**src/rtl/temp_pkg.sv**
```systemverilog
// Shared types for the temperature alarm slice.
//   alarm_st_t : alarm FSM states
//   TR_*       : trend output encodings (previous sample vs current)
package temp_pkg;

    typedef enum logic [2:0] {
        NORMAL,
        PEND_HI,
        PEND_LO,
        HIGH,
        LOW
    } alarm_st_t;

    localparam logic [1:0] TR_FLAT = 2'b00;
    localparam logic [1:0] TR_RISE = 2'b01;
    localparam logic [1:0] TR_FALL = 2'b10;

endpackage

```
**src/rtl/temp_minmax_tracker.sv**
```systemverilog
// Running statistics over committed samples.
//   clk, rst    : clock, async active-high reset
//   clr         : clear statistics (a same-cycle commit is applied after the clear)
//   commit, s   : sample strobe and value
//   max_avg     : largest sample since reset/clear (0 when empty)
//   min_avg     : smallest sample since reset/clear (all-ones when empty)
//   trend       : current sample vs previous one (flat for the first sample)
//   sample_cnt  : committed samples, saturating
module temp_minmax_tracker
    import temp_pkg::*;
#(
    parameter int unsigned W     = 8,
    parameter int unsigned CNT_W = 8
) (
    input  logic             clk,
    input  logic             rst,
    input  logic             clr,
    input  logic             commit,
    input  logic [W-1:0]     s,
    output logic [W-1:0]     max_avg,
    output logic [W-1:0]     min_avg,
    output logic [1:0]       trend,
    output logic [CNT_W-1:0] sample_cnt
);

    logic [W-1:0] prev_s;
    logic         first_seen;

    always_ff @(posedge clk or posedge rst) begin
        if (rst) begin
            max_avg    <= '0;
            min_avg    <= '1;
            trend      <= TR_FLAT;
            sample_cnt <= '0;
            prev_s     <= '0;
            first_seen <= 1'b0;
        end else if (commit) begin
            // With clr asserted the sample lands on freshly cleared statistics.
            if (clr || !first_seen)
                trend <= TR_FLAT;
            else if (s > prev_s)
                trend <= TR_RISE;
            else if (s < prev_s)
                trend <= TR_FALL;
            else
                trend <= TR_FLAT;

            max_avg <= (clr || s > max_avg) ? s : max_avg;
            min_avg <= (clr || s < min_avg) ? s : min_avg;

            if (clr)
                sample_cnt <= CNT_W'(1);
            else if (sample_cnt != '1)
                sample_cnt <= sample_cnt + CNT_W'(1);

            prev_s     <= s;
            first_seen <= 1'b1;
        end else if (clr) begin
            max_avg    <= '0;
            min_avg    <= '1;
            trend      <= TR_FLAT;
            sample_cnt <= '0;
            first_seen <= 1'b0;
        end
    end

endmodule

```
**src/rtl/temp_alarm_monitor.sv**
```systemverilog
// Captures minute averages and runs a debounced hysteresis alarm.
//   clk, rst    : clock, async active-high reset
//   avg_in      : minute average from the averaging stage
//   min_p       : minute pulse (level, one sample per rising edge)
//   thr_high    : alarm when sample > thr_high
//   thr_low     : alarm when sample < thr_low
//   alarm_clr   : clears alarm_lat and the min/max/count/trend statistics
//   alarm_hi/lo : FSM is in HIGH / LOW (visible the cycle after commit)
//   alarm_lat   : sticky flag, set on entry to HIGH or LOW
//   max_avg, min_avg, trend, sample_cnt : running statistics
//   sample_v    : one-cycle strobe on the commit cycle (min_p edge + 2)
module temp_alarm_monitor
    import temp_pkg::*;
#(
    parameter int unsigned W        = 8,
    parameter int unsigned HYST     = 2,
    parameter int unsigned DEBOUNCE = 3,
    parameter int unsigned CNT_W    = 8
) (
    input  logic             clk,
    input  logic             rst,
    input  logic [W-1:0]     avg_in,
    input  logic             min_p,
    input  logic [W-1:0]     thr_high,
    input  logic [W-1:0]     thr_low,
    input  logic             alarm_clr,
    output logic             alarm_hi,
    output logic             alarm_lo,
    output logic             alarm_lat,
    output logic [W-1:0]     max_avg,
    output logic [W-1:0]     min_avg,
    output logic [1:0]       trend,
    output logic [CNT_W-1:0] sample_cnt,
    output logic             sample_v
);

    localparam int unsigned DEB_W   = $clog2(DEBOUNCE + 1);
    localparam logic [W:0]  HYST_X  = (W+1)'(HYST);
    localparam logic [W:0]  W_MAX_X = {1'b0, {W{1'b1}}};

    // ---------------- capture pipeline ----------------
    logic         min_p_q;
    logic         edge_d1;
    logic         commit;
    logic [W-1:0] s_q;
    logic         edge_det;

    assign edge_det = min_p & ~min_p_q;
    assign sample_v = commit;

    always_ff @(posedge clk or posedge rst) begin
        if (rst) begin
            // Reset to 1 so a pulse still high across reset is not re-captured.
            min_p_q <= 1'b1;
            edge_d1 <= 1'b0;
            commit  <= 1'b0;
            s_q     <= '0;
        end else begin
            min_p_q <= min_p;
            edge_d1 <= edge_det;
            commit  <= edge_d1;
            if (edge_d1)
                s_q <= avg_in;
        end
    end

    // ---------------- threshold compares (W+1 bits, no wrap) ----------------
    logic [W:0] s_x, hi_x, lo_x, lo_sum, hi_exit, lo_exit;
    logic       above_hi, below_lo;

    assign s_x      = {1'b0, s_q};
    assign hi_x     = {1'b0, thr_high};
    assign lo_x     = {1'b0, thr_low};
    assign above_hi = s_x > hi_x;
    assign below_lo = s_x < lo_x;
    assign hi_exit  = (hi_x >= HYST_X) ? hi_x - HYST_X : '0;
    assign lo_sum   = lo_x + HYST_X;
    assign lo_exit  = (lo_sum > W_MAX_X) ? W_MAX_X : lo_sum;

    // ---------------- alarm FSM ----------------
    alarm_st_t        state, state_nx;
    logic [DEB_W-1:0] deb, deb_nx, deb_inc;
    logic             enter;

    assign deb_inc = deb + DEB_W'(1);

    always_comb begin
        state_nx = state;
        deb_nx   = deb;
        if (commit) begin
            unique case (state)
                NORMAL: begin
                    if (above_hi) begin
                        state_nx = (DEBOUNCE == 1) ? HIGH : PEND_HI;
                        deb_nx   = DEB_W'(1);
                    end else if (below_lo) begin
                        state_nx = (DEBOUNCE == 1) ? LOW : PEND_LO;
                        deb_nx   = DEB_W'(1);
                    end
                end
                PEND_HI: begin
                    if (above_hi) begin
                        deb_nx = deb_inc;
                        if (deb_inc >= DEB_W'(DEBOUNCE))
                            state_nx = HIGH;
                    end else begin
                        state_nx = NORMAL;
                        deb_nx   = '0;
                    end
                end
                PEND_LO: begin
                    if (below_lo) begin
                        deb_nx = deb_inc;
                        if (deb_inc >= DEB_W'(DEBOUNCE))
                            state_nx = LOW;
                    end else begin
                        state_nx = NORMAL;
                        deb_nx   = '0;
                    end
                end
                HIGH: begin
                    if (below_lo) begin
                        state_nx = (DEBOUNCE == 1) ? LOW : PEND_LO;
                        deb_nx   = DEB_W'(1);
                    end else if (s_x <= hi_exit) begin
                        state_nx = NORMAL;
                        deb_nx   = '0;
                    end
                end
                LOW: begin
                    if (above_hi) begin
                        state_nx = (DEBOUNCE == 1) ? HIGH : PEND_HI;
                        deb_nx   = DEB_W'(1);
                    end else if (s_x >= lo_exit) begin
                        state_nx = NORMAL;
                        deb_nx   = '0;
                    end
                end
                default: begin
                    state_nx = NORMAL;
                    deb_nx   = '0;
                end
            endcase
        end
    end

    assign enter = (state_nx != state) && (state_nx == HIGH || state_nx == LOW);

    always_ff @(posedge clk or posedge rst) begin
        if (rst) begin
            state     <= NORMAL;
            deb       <= '0;
            alarm_hi  <= 1'b0;
            alarm_lo  <= 1'b0;
            alarm_lat <= 1'b0;
        end else begin
            state    <= state_nx;
            deb      <= deb_nx;
            alarm_hi <= (state_nx == HIGH);
            alarm_lo <= (state_nx == LOW);
            if (enter)
                alarm_lat <= 1'b1;
            else if (alarm_clr)
                alarm_lat <= 1'b0;
        end
    end

    // ---------------- statistics ----------------
    temp_minmax_tracker #(
        .W     (W),
        .CNT_W (CNT_W)
    ) u_tracker (
        .clk        (clk),
        .rst        (rst),
        .clr        (alarm_clr),
        .commit     (commit),
        .s          (s_q),
        .max_avg    (max_avg),
        .min_avg    (min_avg),
        .trend      (trend),
        .sample_cnt (sample_cnt)
    );

endmodule

```
**config.mk**
```make
export PLATFORM = ihp-sg13g2
export DESIGN_NAME = temp_alarm_monitor
export DESIGN_NICKNAME = d
export VERILOG_FILES = /design/src/rtl/temp_pkg.sv /design/src/rtl/temp_minmax_tracker.sv /design/src/rtl/temp_alarm_monitor.sv
export SDC_FILE = /design/constraint.sdc
export NUM_CORES = 1
export LEC_CHECK = 0
export BUFFER_PORTS_ARGS = -buffer_cell sg13g2_buf_4
export CORE_ASPECT_RATIO = 1.25
export CORE_MARGIN = 35
export CORE_UTILIZATION = 55
export DETAILED_ROUTE_END_ITERATION = 8
export HOLD_SLACK_MARGIN = 0.15
export PLACE_DENSITY = 0.77
export SKIP_CTS_REPAIR_TIMING = 1
export SYNTH_ARGS = -nofsm -noshare
export SYNTH_HDL_FRONTEND = slang
export SYNTH_SLANG_ARGS = --single-unit
```
**constraint.sdc**
```tcl
create_clock -name clk -period 3.92 [get_ports clk]
set_input_delay 0.392 -clock clk [delete_from_list [all_inputs] [get_ports clk]]
set_output_delay 0.392 -clock clk [all_outputs]
set_load 0.03 [all_outputs]
```
# After elaboration in Yosys (flattened, before gate mapping)

Cells that the tools add are included.

Bits in registers: 54
Input bits: 28
Output and inout bits: 30
Word-level logic and storage cells: 99

Add/subtract/negate cells: 4
$lt $le $gt $ge: 11
Equal/unequal tests: 13
Multiplexer cells: 40
Bitwise operators: 2
Reduce and logical (&&, ||, !) cells: 14

Operators with widths:

| kind                                                                   | count |
|---|---|
| 8-bit 2-to-1 mux                                                       | 9 |
| 3-bit 2-to-1 mux                                                       | 11 |
| 2-bit 2-to-1 mux                                                       | 13 |
| 8-bit > comparator                                                     | 3 |
| 8-bit < comparator                                                     | 3 |
| 9-bit 2-to-1 mux                                                       | 2 |
| 3-bit one-hot mux with 5 select lines                                  | 1 |
| 2-bit one-hot mux with 5 select lines                                  | 1 |
| 8-bit by 2-bit adder with 9-bit output (second input constant)         | 1 |
| 3-bit by 2-bit equality test with 1-bit output (second input constant) | 3 |
| 8-bit by 9-bit >= comparator with 1-bit output                         | 1 |
| 9-bit by 8-bit > comparator with 1-bit output (second input constant)  | 1 |
| 8-bit by 9-bit <= comparator with 1-bit output                         | 1 |
| 3-bit != test (second input constant)                                  | 3 |
| 8-bit by 2-bit subtractor with 9-bit output (second input constant)    | 1 |
| 8-bit by 1-bit adder with 8-bit output (second input constant)         | 1 |
| 8-bit by 2-bit >= comparator with 1-bit output (second input constant) | 1 |
| 8-bit != test (second input constant)                                  | 1 |
| 3-bit equality test (second input constant)                            | 2 |
| 2-bit AND reduction                                                    | 3 |
| 2-bit nonzero test                                                     | 3 |
| 1-bit logical OR                                                       | 4 |
| 2-bit by 1-bit != test with 1-bit output (second input constant)       | 2 |
| 4-bit AND reduction                                                    | 1 |
| other kinds (10)                                                       | 12 |

# Longest topological paths before layout

Gate-level depths: netlist of the first run.

Depth after elaboration: 12
Gate-level depth with buffers: 11
Gate-level depth less buffers: 9

# Hierarchy

A second synthesis of the first run with hierarchy kept.

Cell total of the unflattened synthesis: 548
Area total of the unflattened synthesis: 7487.3 um^2

Modules (own cells, without submodules):

| module              | times used | cells each | area an instance (um^2) | seq. area each (um^2) |
|---|---|---|---|---|
| temp_minmax_tracker | 1          | 287        | 4238.0                  | 1714.6 |
| temp_alarm_monitor  | 1          | 261        | 3249.3                  | 930.8 |

# Least setup slack after synthesis of the first run

No wires, ideal clock.

Kind: in2reg
From: in thr_high[4]
To: reg deb[0]
Library setup time: 0.123 ns
Data arrival time: 1.756 ns
Required time: 3.797 ns
Setup slack: 2.040 ns
Stages on the path: 10
Path buffers: 2
Cell sequence: buf_4 > or4_2 > buf_4 > nor3_1 > a21oi_1 > a221oi_1 > and4_1 > o21ai_1 > a221oi_1 > mux2_2

Cells in the longest elaborated chain, start to end: 5
Elaborated cells between the ends (all ways): 13
Those cells by class: add/sub (1); order compare (3); eq/ne (3); mux (5); reduce/logical (1)

RTL lines:

| element                                                                                                       | line                      | RTL |
|---|---|---|
| start: declaration                                                                                            | temp_alarm_monitor.sv:24  | `input logic [W-1:0] thr_high,` |
| 8-bit by 2-bit subtractor with 9-bit output or 8-bit by 2-bit >= comparator with 1-bit output (tied branches) | temp_alarm_monitor.sv:76  | `assign hi_exit = (hi_x >= HYST_X) ? hi_x - HYST_X : '0;` |
| 9-bit 2-to-1 mux                                                                                              | temp_alarm_monitor.sv:76  |  |
| 8-bit by 9-bit <= comparator with 1-bit output                                                                | temp_alarm_monitor.sv:125 | `end else if (s_x <= hi_exit) begin` |
| 3-bit != test (no source line)                                                                                | -                         |  |
| 4-bit AND reduction (no source line)                                                                          | -                         |  |
| end signal: assignment                                                                                        | temp_alarm_monitor.sv:158 | `deb <= deb_nx;` |
| end: declaration                                                                                              | temp_alarm_monitor.sv:82  | `logic [DEB_W-1:0] deb, deb_nx, deb_inc;` |

Several ways; a longest one is shown, not always the timed one.
A chain may end at the register's enable or synchronous reset.

# Worst setup path after layout of the first run

From: in thr_high[3]
To: reg deb[0]

The elaborated chain is that of the path after synthesis.

==> impl_summary.log, run 1 <==
[metrics] run status: finished, final reports clean
[metrics] reg2reg setup slack: 2.05 ns
[metrics] total routed wirelength: 15000 um
[metrics] post-synthesis cell type with the largest combined area: sg13g2_dfrbpq_1
[metrics] routed wl Metal4: 663 um
[metrics] clock slew at reported path FFs: 0.05 ns
[metrics] library cells used by synthesis: 39
[metrics] CTS tree: built
[metrics] total iterations of the first detailed-routing run: 6
[metrics] final weighted congestion of routability-driven global placement: approximately 0.52
[metrics] highest-count cells in the layout ignoring fill and taps: sg13g2_nand2_1, sg13g2_buf_4, sg13g2_o21ai_1
[metrics] utilization after layout: 61.8%
[metrics] accumulated negative setup slack: 0 ns
[metrics] # IOs: 58
[metrics] pins over their slew limit: 0
[metrics] Area growth syn-to-layout: 9.29%
[metrics] largest net degree at the start of global routing: 9
[metrics] Warnings, synthesis: 1
[metrics] Reg-to-Reg End: deb[0]
[metrics] type of the worst setup path: in2reg
[metrics] mean routed wirelength per cell: 25.7 um
[metrics] final setup vio count: 0
[metrics] smallest setup slack after layout: 1.99 ns
[metrics] type of origin of the critical path: input pin
[metrics] proportion of layout cells with a drive suffix above 1: 13.8%
[metrics] core area: 12800 um2
[metrics] maximum buffer depth of the clock tree: 2
[metrics] type of destination of the critical path: flip-flop
[metrics] Synth top area share: 36.7%
[metrics] wire length of the first global-routing pass: approximately 23000 um
[metrics] final-report hold violation count: 0
[metrics] Avg Synthesized Cell Area: between 10 and 15 um2
[metrics] H-Tree Level Count: 3
[metrics] half-perimeter wire length after placement: 12300 um
[metrics] CTS Buf Count: 9
[metrics] total vias in the final route: about 3800
[metrics] max-fanout violation count: 0
[metrics] share of the clock period used by the worst path after layout: 49.3%
[metrics] crit path capture: deb[0]
[metrics] quantity of I/O buffers inserted on ports: 57
[metrics] Die ar.: between 30000 and 40000 um2
[metrics] Max Cap Viol: 0
[metrics] standard-cell rows: 33
[metrics] number of antenna violations at the first check in global routing: 0
[metrics] clock root buffer: sg13g2_buf_4
[metrics] worst reg2reg path startpoint: s_q[1]
[metrics] number of cells on the worst reg-to-reg path: 9
[metrics] fin crit period: 1.93 ns
[metrics] total clock sinks: 54
[metrics] largest fanout on the critical path: 8
[metrics] effective utilization at floorplan: 56.5%
[metrics] Synth Register Bits: 54
[metrics] clk_skew: 0.00603 ns
[metrics] vias in the first global route: approximately 3700
[metrics] leading register cell type out of synthesis: sg13g2_dfrbpq_1
[metrics] required arrival time at the worst endpoint: around 4 ns
[metrics] Crit. Startpoint: thr_high[3]
[metrics] Post-route DRC: 0
[metrics] hold crit path type: reg2reg
[metrics] synth top area cells: sg13g2_dfrbpq_1, sg13g2_o21ai_1, sg13g2_nand2_1
[metrics] Syn Nets: 549
[metrics] Mapped Cells: between 500 and 600
[metrics] Critical Path AT: a little over 2 ns
[metrics] actual transition at the worst max-transition pin: 0.367 ns
[metrics] Metal3 wire len: 6690 um
[metrics] number of nets with antenna violations after routing: 0
[metrics] vertical die dimension: 198 um
[metrics] Leakage Power: 344 nW
[metrics] setup slack after placement: 1.77 ns
[metrics] Clock Latency Late Sink: ~0.24 ns
[metrics] Cell Area, Synth: just over 7000 um2
[metrics] power per cell area: 189 nW/um2
[metrics] drt via density: 6.52
[metrics] Achievable Freq: 0.517 GHz
[metrics] wire length on Metal2: 7670 um
[metrics] GRT overflow: 0
[metrics] maximum VDD drop: 2020 uV
[metrics] RSZ-0062 raised after global routing: no
[metrics] Total Nets Final: approximately 610
[metrics] GRT Resource Usage Total: 5.88%
[metrics] chip width: 172 um
[metrics] Max transition margin: 85.4%
[metrics] tap cells: 0
[metrics] register area share after synthesis: 36.7%
[metrics] initial DRC count: 302
[metrics] diode insertion count for antenna repair: 0
[state kept, by name, summed over array words and instances (netlist names), 2 cells and up]
name	cells
deb	2
s_q	8
state	3
u_tracker.max_avg	8
u_tracker.min_avg	8
u_tracker.prev_s	8
u_tracker.sample_cnt	8
u_tracker.trend	2
[power breakdown]
group	switching, mW	internal, mW
sequential	0.0474	0.838
combinational	0.235	0.168
clock	0.114	0.0861
total	0.396	1.09
[final cells by class]
| cell class | instances | area (um2) |
|---|---|---|
| Sequential cell | 54 | 2650 |
| Timing Repair Buffer | 94 | 1100 |
| Fill cell | 690 | 4870 |
| Clock buffer | 9 | 131 |
| Clock inverter | 2 | 10.9 |
| Multi-Input combinational cell | 379 | 3740 |
| Inverter | 47 | 259 |
[cells by family after synthesis]
logic type	after synthesis	synth area share (%)
AO/OA/AOI/OAI	135	19.5
flip-flops	54	36.7
multiplexers	8	2.06
buffers and inverters	88	11.5
AND/OR/NAND/NOR	223	27.6
XOR/XNOR	13	2.62
[critical path, cell delays in order]
cell	delay (ns)
sg13g2_buf_4	0.06
sg13g2_buf_1	0.13
sg13g2_nor4_2	0.34
sg13g2_a221oi_1	0.21
sg13g2_nor2_2	0.08
sg13g2_a21o_2	0.12
sg13g2_and4_1	0.17
sg13g2_o21ai_1	0.07
sg13g2_a221oi_1	0.24
sg13g2_mux2_2	0.23
[layer usage]
metal / share of wire, % / up-vias / GRT usage, %
Metal3: 45 / 121 / 9.35
Metal2: 51 / 1722 / 14.6
Metal5: 0 / - / 0
Metal4: 4.4 / 0 / 0.0905
Metal1: - / 1972 / -
[through the flow]
stage	hold slack, ns	cells	area (um2)	power, mW
finish	0.262	585	7880	1.49
global route	0.248	585	7880	1.56
CTS	0.264	585	7880	1.49
detailed placement	0.251	574	7740	1.30
global placement	0.248	574	7740	1.29
floorplan	0.191	521	7210	1.19
[worst min-delay path by stage]
stage	slack, ns	depth (start not counted)	startpoint	endpoint
6_report	0.26	1	min_p_q	edge_d1
5_1_grt	0.25	2	min_p	min_p_q
4_1_cts	0.26	2	min_p	min_p_q
3_5_place_dp	0.25	1	min_p_q	edge_d1
3_3_place_gp	0.25	1	min_p_q	edge_d1
2_1_floorplan	0.19	0	edge_d1	sample_v
[Yosys cell counts (6+ instances only)]
| cell | n |
|---|---|
| sg13g2_buf_8 | 12 |
| sg13g2_nand2b_1 | 23 |
| sg13g2_nor2b_1 | 18 |
| sg13g2_nand2_1 | 66 |
| sg13g2_mux2_1 | 6 |
| sg13g2_dfrbpq_1 | 54 |
| sg13g2_nor3_1 | 12 |
| sg13g2_a21o_1 | 7 |
| sg13g2_a21oi_1 | 29 |
| sg13g2_xnor2_1 | 9 |
| sg13g2_buf_1 | 17 |
| sg13g2_inv_1 | 45 |
| sg13g2_a221oi_1 | 23 |
| sg13g2_nand4_1 | 10 |
| sg13g2_o21ai_1 | 59 |
| sg13g2_buf_2 | 8 |
| sg13g2_nor2_1 | 38 |
| sg13g2_and2_1 | 6 |
| sg13g2_a22oi_1 | 16 |
| sg13g2_nand3_1 | 17 |
Power figures use the tool's default switching activity.
==> inputs of run 2 (changes only) <==
--- a/config.mk
+++ b/config.mk
@@ -8,10 +8,10 @@
 export BUFFER_PORTS_ARGS = -buffer_cell sg13g2_buf_4
 export CORE_ASPECT_RATIO = 1.25
 export CORE_MARGIN = 35
-export CORE_UTILIZATION = 55
+export CORE_UTILIZATION = 54
 export DETAILED_ROUTE_END_ITERATION = 8
 export HOLD_SLACK_MARGIN = 0.15
-export PLACE_DENSITY = 0.77
+export PLACE_DENSITY = 0.79
 export SKIP_CTS_REPAIR_TIMING = 1
 export SYNTH_ARGS = -nofsm -noshare
 export SYNTH_HDL_FRONTEND = slang
==> constraint.sdc (replaced) <==
create_clock -name clk -period 1.6 [get_ports clk]
set_input_delay 0.16 -clock clk [delete_from_list [all_inputs] [get_ports clk]]
set_output_delay 0.16 -clock clk [all_outputs]
set_load 0.03 [all_outputs]
==> run 2 against run 1 <==
Against the previous run: the flow now finishes with violations (negative setup slack); count of clock-buffer cells in the layout is the same; sequential share of layout area shrank 3.8 points; clock power grew 140%; first-iteration DRC count grew 14%; register-to-register slack lost 2.1 ns; total power grew to 2.6 times the previous value; non-clock buffer count grew 86; flip-flop and latch count is the same; cell count grew 15%; core utilization grew 7.4 points.
==> impl_summary.log, run 2 (synthesized netlist as in run 1, its figures left out) <==
[metrics] run status: finished with violations
[metrics] failing checks: negative setup slack
[metrics] largest net degree at the start of global routing: 9
[metrics] drt via density: roughly 6.4
[metrics] core area: 12900 um2
[metrics] chip width: 173 um
[metrics] Total Nets Final: 699
[metrics] final std cell area, no fill: around 8900 um2
[metrics] type of origin of the critical path: flip-flop
[metrics] GRT overflow: 0
[metrics] H-Tree Level Count: 3
[metrics] placed cell count: between 600 and 700
[metrics] worst reg2reg path startpoint: s_q[1]
[metrics] power per cell area: 435 nW/um2
[metrics] clk_skew: between 0.005 and 0.006 ns
[metrics] half-perimeter wire length after placement: 13600 um
[metrics] slowest cell on the critical path: sg13g2_dfrbpq_2
[metrics] type of destination of the critical path: flip-flop
[metrics] CTS tree: built
[metrics] vias in the first global route: 3947
[metrics] Die ar.: 34500 um2
[metrics] clock root buffer: sg13g2_buf_4
[metrics] family with the most delay on the worst path: compound AO/OA/AOI/OAI gates
[metrics] Clock Latency Late Sink: 0.23 ns
[metrics] mean routed wirelength per cell: between 20 and 25 um
[metrics] number of cells on the worst reg-to-reg path: 12
[metrics] reg2reg setup slack: -0.06 ns
[metrics] type of the worst setup path: reg2reg
[metrics] tap cells: 0
[metrics] largest fanout on the critical path: 5
[metrics] number of antenna violations at the first check in global routing: 0
[metrics] Leakage Power: 304 nW
[metrics] clock slew at reported path FFs: 0.05 ns
[metrics] utilization after layout: 69.2%
[metrics] multi-input logic area: 3830 um2
[metrics] Max transition margin: 91.3%
[metrics] initial DRC count: 344
[metrics] commonest non-fill, non-tap cell in the layout: sg13g2_buf_1
[metrics] final weighted congestion of routability-driven global placement: 0.536
[metrics] final setup vio count: 10
[metrics] GRT Resource Usage Total: 6.27%
[metrics] worst hold slack: 0.229 ns
[metrics] actual transition at the worst max-transition pin: 0.219 ns
[metrics] total buffers and inverters traversed by the critical path: 4
[metrics] max-fanout violation count: 0
[metrics] proportion of layout cells with a drive suffix above 1: 19.4%
[metrics] number of filler cells placed in the layout: 644
[metrics] wire length of the first global-routing pass: 25600 um
[metrics] fin crit period: 1.66 ns
[metrics] highest cell delay on the worst timing path: 0.20 ns
[metrics] share of the clock period used by the worst path after layout: 104%
[metrics] pins over their slew limit: 0
[metrics] vertical die dimension: 199 um
[metrics] total vias in the final route: 4293
[metrics] hold crit path type: in2async
[metrics] crit-path cells: buf_8 > nand2b_1 > a221oi_1 > o21ai_1 > o21ai_1 > nand3_1 > buf_2 > buf_8 > buf_8 > a221oi_1 > a221oi_1 > o21ai_1
[metrics] diode insertion count for antenna repair: 0
[metrics] total iterations of the first detailed-routing run: 5
[metrics] total routed wirelength: around 17000 um
[metrics] maximum VDD drop: 8190 uV
[metrics] Max Cap Viol: 0
[metrics] Area growth syn-to-layout: 23.6%
[metrics] number of nets with antenna violations after routing: 0
[metrics] final-report hold violation count: 0
[metrics] non-filler cells, final: 671
[metrics] total clock sinks: 54
[metrics] standard-cell rows: 33
[metrics] quantity of I/O buffers inserted on ports: 57
[metrics] Achievable Freq: 0.602 GHz
[metrics] accumulated negative setup slack: -0.272 ns
[metrics] total placed instance area: 8310 um2
[metrics] effective utilization at floorplan: 56.0%
[metrics] highest-count cells in the layout ignoring fill and taps: sg13g2_buf_1, sg13g2_buf_4, sg13g2_nand2_1
[metrics] smallest setup slack after layout: -0.0600 ns
[metrics] Critical Path AT: 1.76 ns
[metrics] required arrival time at the worst endpoint: around 1.7 ns
[metrics] RSZ-0062 raised after global routing: yes
[metrics] maximum buffer depth of the clock tree: 2
[metrics] Reg-to-Reg End: alarm_lat
[metrics] power after layout: 3.87 mW
[metrics] setup slack after placement: -0.146 ns
[metrics] footprint of the flip-flops and latches: 2650 um2
[metrics] # IOs: 58
[metrics] CTS Buf Count: 9
[metrics] Post-route DRC: 0
## run 2: worst reg2reg max path, stage delays in order (launching register included)
cell	delay (ns)
sg13g2_dfrbpq_2	0.20
sg13g2_buf_8	0.08
sg13g2_nand2b_1	0.10
sg13g2_a221oi_1	0.17
sg13g2_o21ai_1	0.12
sg13g2_o21ai_1	0.09
sg13g2_nand3_1	0.12
sg13g2_buf_2	0.12
sg13g2_buf_8	0.08
sg13g2_buf_8	0.07
sg13g2_a221oi_1	0.18
sg13g2_a221oi_1	0.08
sg13g2_o21ai_1	0.11
## run 2: report_power, final
group / total (mW) / switching, mW / internal (mW)
combinational: 1.23 / 0.665 / 0.566
sequential: 2.16 / 0.102 / 2.06
clock: 0.484 / 0.273 / 0.211
## run 2: worst max-delay path by stage
stage	startpoint	endpoint	slack (ns)	cells after the start
after floorplan	thr_high[4]	deb[0]	-0.03	10
after global placement	thr_high[2]	deb[0]	-0.06	9
after detailed placement	thr_high[2]	deb[0]	-0.15	9
after CTS	s_q[2]	deb[0]	-0.09	8
after global routing	s_q[1]	alarm_lat	-0.18	12
final	s_q[1]	alarm_lat	-0.06	12
## run 2: final cells by class
type                            count  share of cell area [%]
Timing Repair Buffer              180                    22.8
Inverter                           47                    2.93
Clock inverter                      2                   0.122
Clock buffer                        9                    1.47
Sequential cell                    54                    29.8
Multi-Input combinational cell    379                    42.9
## run 2: layer usage
| metal | vias up | global-route usage [%] | share of wire, % | wire, um |
|---|---|---|---|---|
| Metal1 | 2148 | - | - | - |
| Metal2 | 1939 | 16.2 | 51 | 8450 |
| Metal3 | 203 | 9.59 | 42 | 7030 |
| Metal4 | 3 | 0.0642 | 6.7 | 1120 |
| Metal5 | - | 0 | 0.22 | 36 |
==> inputs of run 3 (changes only) <==
--- a/config.mk
+++ b/config.mk
@@ -5,13 +5,14 @@
 export SDC_FILE = /design/constraint.sdc
 export NUM_CORES = 1
 export LEC_CHECK = 0
+export ABC_AREA = 1
 export BUFFER_PORTS_ARGS = -buffer_cell sg13g2_buf_4
 export CORE_ASPECT_RATIO = 1.25
 export CORE_MARGIN = 35
-export CORE_UTILIZATION = 54
+export CORE_UTILIZATION = 52
 export DETAILED_ROUTE_END_ITERATION = 8
 export HOLD_SLACK_MARGIN = 0.15
-export PLACE_DENSITY = 0.79
+export PLACE_DENSITY = 0.78
 export SKIP_CTS_REPAIR_TIMING = 1
 export SYNTH_ARGS = -nofsm -noshare
 export SYNTH_HDL_FRONTEND = slang
==> run 3 against run 2 <==
Against the previous run: the flow still finishes with violations (negative setup slack); flip-flop and latch count is the same; synthesized cell count fell by 4.6%; clock skew up 0.0025 ns; die area down 5.5%.
==> impl_summary.log, run 3 <==
[metrics] GRT Resource Usage Total: between 6 and 7%
[metrics] hold crit path type: reg2reg
[metrics] Leakage Power: 256 nW
[metrics] most common library cells after synthesis: sg13g2_nand2_1, sg13g2_inv_1, sg13g2_dfrbpq_1, sg13g2_o21ai_1, sg13g2_nor2_1
[metrics] total vias in the final route: ~3800
[metrics] Synth top area share: 41.7%
[metrics] placed cell count: ~640
[metrics] final-report hold violation count: 0
[metrics] clk_skew: 0.00846 ns
[metrics] Syn Nets: 525
[metrics] Die ar.: 32600 um2
[metrics] worst hold path stage count: 2
[metrics] fin crit period: 1.74 ns
[metrics] half-perimeter wire length after placement: 12300 um
[metrics] Achievable Freq: 0.576 GHz
[metrics] actual transition at the worst max-transition pin: between 0.2 and 0.25 ns
[metrics] required arrival time at the worst endpoint: 1.72 ns
[metrics] most frequent cell after synthesis: sg13g2_nand2_1
[metrics] Max transition margin: 90.7%
[metrics] crit-path cells: inv_8 > nand2_2 > o21ai_1 > nor4_2 > nand2_1 > nor2_2 > nand2_2 > nand2_2 > nand2_2 > nor3_2 > nand2_2 > a21oi_2 > a21oi_2 > a21oi_2 > inv_2 > nand2_2 > nand2_2 > nand2_2 > nand2_1
[metrics] accumulated negative setup slack: -0.445 ns
[metrics] number of nets with antenna violations after routing: 0
[metrics] Synth Register Bits: 54
[metrics] total iterations of the first detailed-routing run: 4
[metrics] HP Start: min_p_q
[metrics] Metal3 wire len: 6130 um
[metrics] RSZ-0062 raised after global routing: yes
[metrics] number of filler cells placed in the layout: 591
[metrics] GRT overflow: 0
[metrics] type of the worst setup path: reg2reg
[metrics] Warnings, synthesis: 1
[metrics] Mapped Cells: 497
[metrics] maximum VDD drop: around 5000 uV
[metrics] power per cell area: around 430 nW/um2
[metrics] largest net degree at the start of global routing: 9
[metrics] non-filler cells, final: 660
[metrics] pins over their slew limit: 0
[metrics] total routed wirelength: 15100 um
[metrics] wire length on Metal2: 8310 um
[metrics] failing checks: negative setup slack
[metrics] clock slew at reported path FFs: 0.06 ns
[metrics] footprint of the flip-flops and latches: 2650 um2
[metrics] Area growth syn-to-layout: 29.3%
[metrics] highest-count cells in the layout ignoring fill and taps: sg13g2_buf_1, sg13g2_nand2_1, sg13g2_inv_1
[metrics] final weighted congestion of routability-driven global placement: a little over 0.5
[metrics] reg2reg setup slack: -0.14 ns
[metrics] smallest setup slack after layout: -0.135 ns
[metrics] synth top area cells: sg13g2_dfrbpq_1, sg13g2_nand2_1, sg13g2_o21ai_1
[metrics] wire length of the first global-routing pass: 23700 um
[metrics] standard-cell rows: 31
[metrics] highest cell delay on the worst timing path: 0.23 ns
[metrics] mean routed wirelength per cell: approximately 23 um
[metrics] vertical die dimension: slightly below 200 um
[metrics] number of cells on the worst reg-to-reg path: 19
[metrics] tap cells: 0
[metrics] register area share after synthesis: 41.7%
[metrics] Critical Path AT: roughly 1.9 ns
[metrics] worst reg2reg path startpoint: s_q[5]
[metrics] proportion of layout cells with a drive suffix above 1: 19.1%
[metrics] max-fanout violation count: 0
[metrics] # IOs: 58
[metrics] core area: 11500 um2
[metrics] commonest non-fill, non-tap cell in the layout: sg13g2_buf_1
[metrics] Clock Latency Late Sink: 0.23 ns
[metrics] post-synthesis cell type with the largest combined area: sg13g2_dfrbpq_1
[metrics] H-Tree Level Count: 3
[metrics] initial DRC count: between 200 and 300
[metrics] Total Nets Final: slightly below 700
[metrics] Cell Area, Synth: 6340 um2
[metrics] most frequent cell on the critical path: sg13g2_nand2_2
[metrics] slowest cell on the critical path: sg13g2_dfrbpq_2
[metrics] largest fanout on the critical path: 3
[metrics] run status: finished with violations
[metrics] quantity of I/O buffers inserted on ports: 57
[metrics] endpoint of the worst hold path: edge_d1
[metrics] Max Cap Viol: 0
[metrics] type of origin of the critical path: flip-flop
[metrics] CTS Buf Count: 9
[metrics] Post-route DRC: 0
[metrics] Reg-to-Reg End: alarm_lat
[metrics] library cells used by synthesis: 31
[metrics] setup slack after placement: -0.243 ns
[metrics] drt via density: 5.81
[metrics] share of the clock period used by the worst path after layout: 108%
[metrics] multi-input logic area: 3110 um2
[metrics] CTS tree: built
[metrics] chip width: about 170 um
[metrics] type of destination of the critical path: flip-flop
[metrics] vias in the first global route: approximately 3700
[metrics] total clock sinks: 54
[metrics] Avg Synthesized Cell Area: 12.8 um2
[metrics] leading register cell type out of synthesis: sg13g2_dfrbpq_1
[metrics] routed wl Metal4: 643 um
[metrics] maximum buffer depth of the clock tree: 2
[metrics] final setup vio count: 5
[metrics] diode insertion count for antenna repair: 0
[metrics] number of antenna violations at the first check in global routing: 0
[metrics] clock root buffer: sg13g2_buf_4
[metrics] effective utilization at floorplan: a little over half
run 3: kinds of logic (layout without fill, tap and decap cells):
logic type,after synthesis,count (layout),synth area share [%]
AOI/OAI and AO/OA,111,111,16.8
buffers and inverters,101,264,10.4
and+or+nand+nor,227,227,30.1
xor gates and xnor gates,4,4,0.916
DFF,54,54,41.7
run 3: layout make-up:
cell class	instances	share of cell area [%]
Timing Repair Buffer	172	22.2
Clock inverter	2	0.133
Inverter	81	5.75
Sequential cell	54	32.3
Multi-Input combinational cell	342	37.9
Clock buffer	9	1.59
run 3: routing by layer:
layer	up-vias	GRT usage, %	part of all wire [%]
Metal3	141	9.20	41
Metal5	-	0	0
Metal2	1702	16.4	55
Metal1	1990	-	-
Metal4	0	0.109	4.3
run 3: per-stage QoR:
step | util (%) | instance area (um2) | power, mW | hold WS [ns]
2_1_floorplan | - | 6340 | 2.67 | 0.191
3_3_place_gp | 67.4 | 7770 | 2.99 | 0.247
3_5_place_dp | 67.4 | 7770 | 3.02 | 0.255
4_1_cts | 68.7 | 7920 | 3.53 | 0.0425
5_1_grt | 71.1 | 8200 | 3.75 | 0.285
6_report | 71.1 | 8200 | 3.57 | 0.263
run 3: critical path: cells and delay by family (launching register included):
kind                   cells  cell delay [ns]
and+or+nand+nor           13             0.98
buffers and inverters      2             0.07
AOI/OAI and AO/OA          4             0.34
DFF                        1             0.23
run 3: worst max-delay path by stage:
stage	start	to	slack [ns]	depth (start not counted)
after global routing	s_q[5]	alarm_lat	-0.26	19
after detailed placement	thr_high[1]	alarm_lat	-0.24	20
after floorplan	thr_high[3]	deb[0]	-0.0003	14
final	s_q[5]	alarm_lat	-0.14	19
after CTS	s_q[5]	alarm_lat	-0.23	19
after global placement	thr_high[2]	alarm_lat	-0.14	18
run 3: where the power goes:
| part | internal [mW] | switching [mW] |
|---|---|---|
| clock network | 0.212 | 0.300 |
| logic | 0.393 | 0.554 |
| registers | 2.02 | 0.0871 |
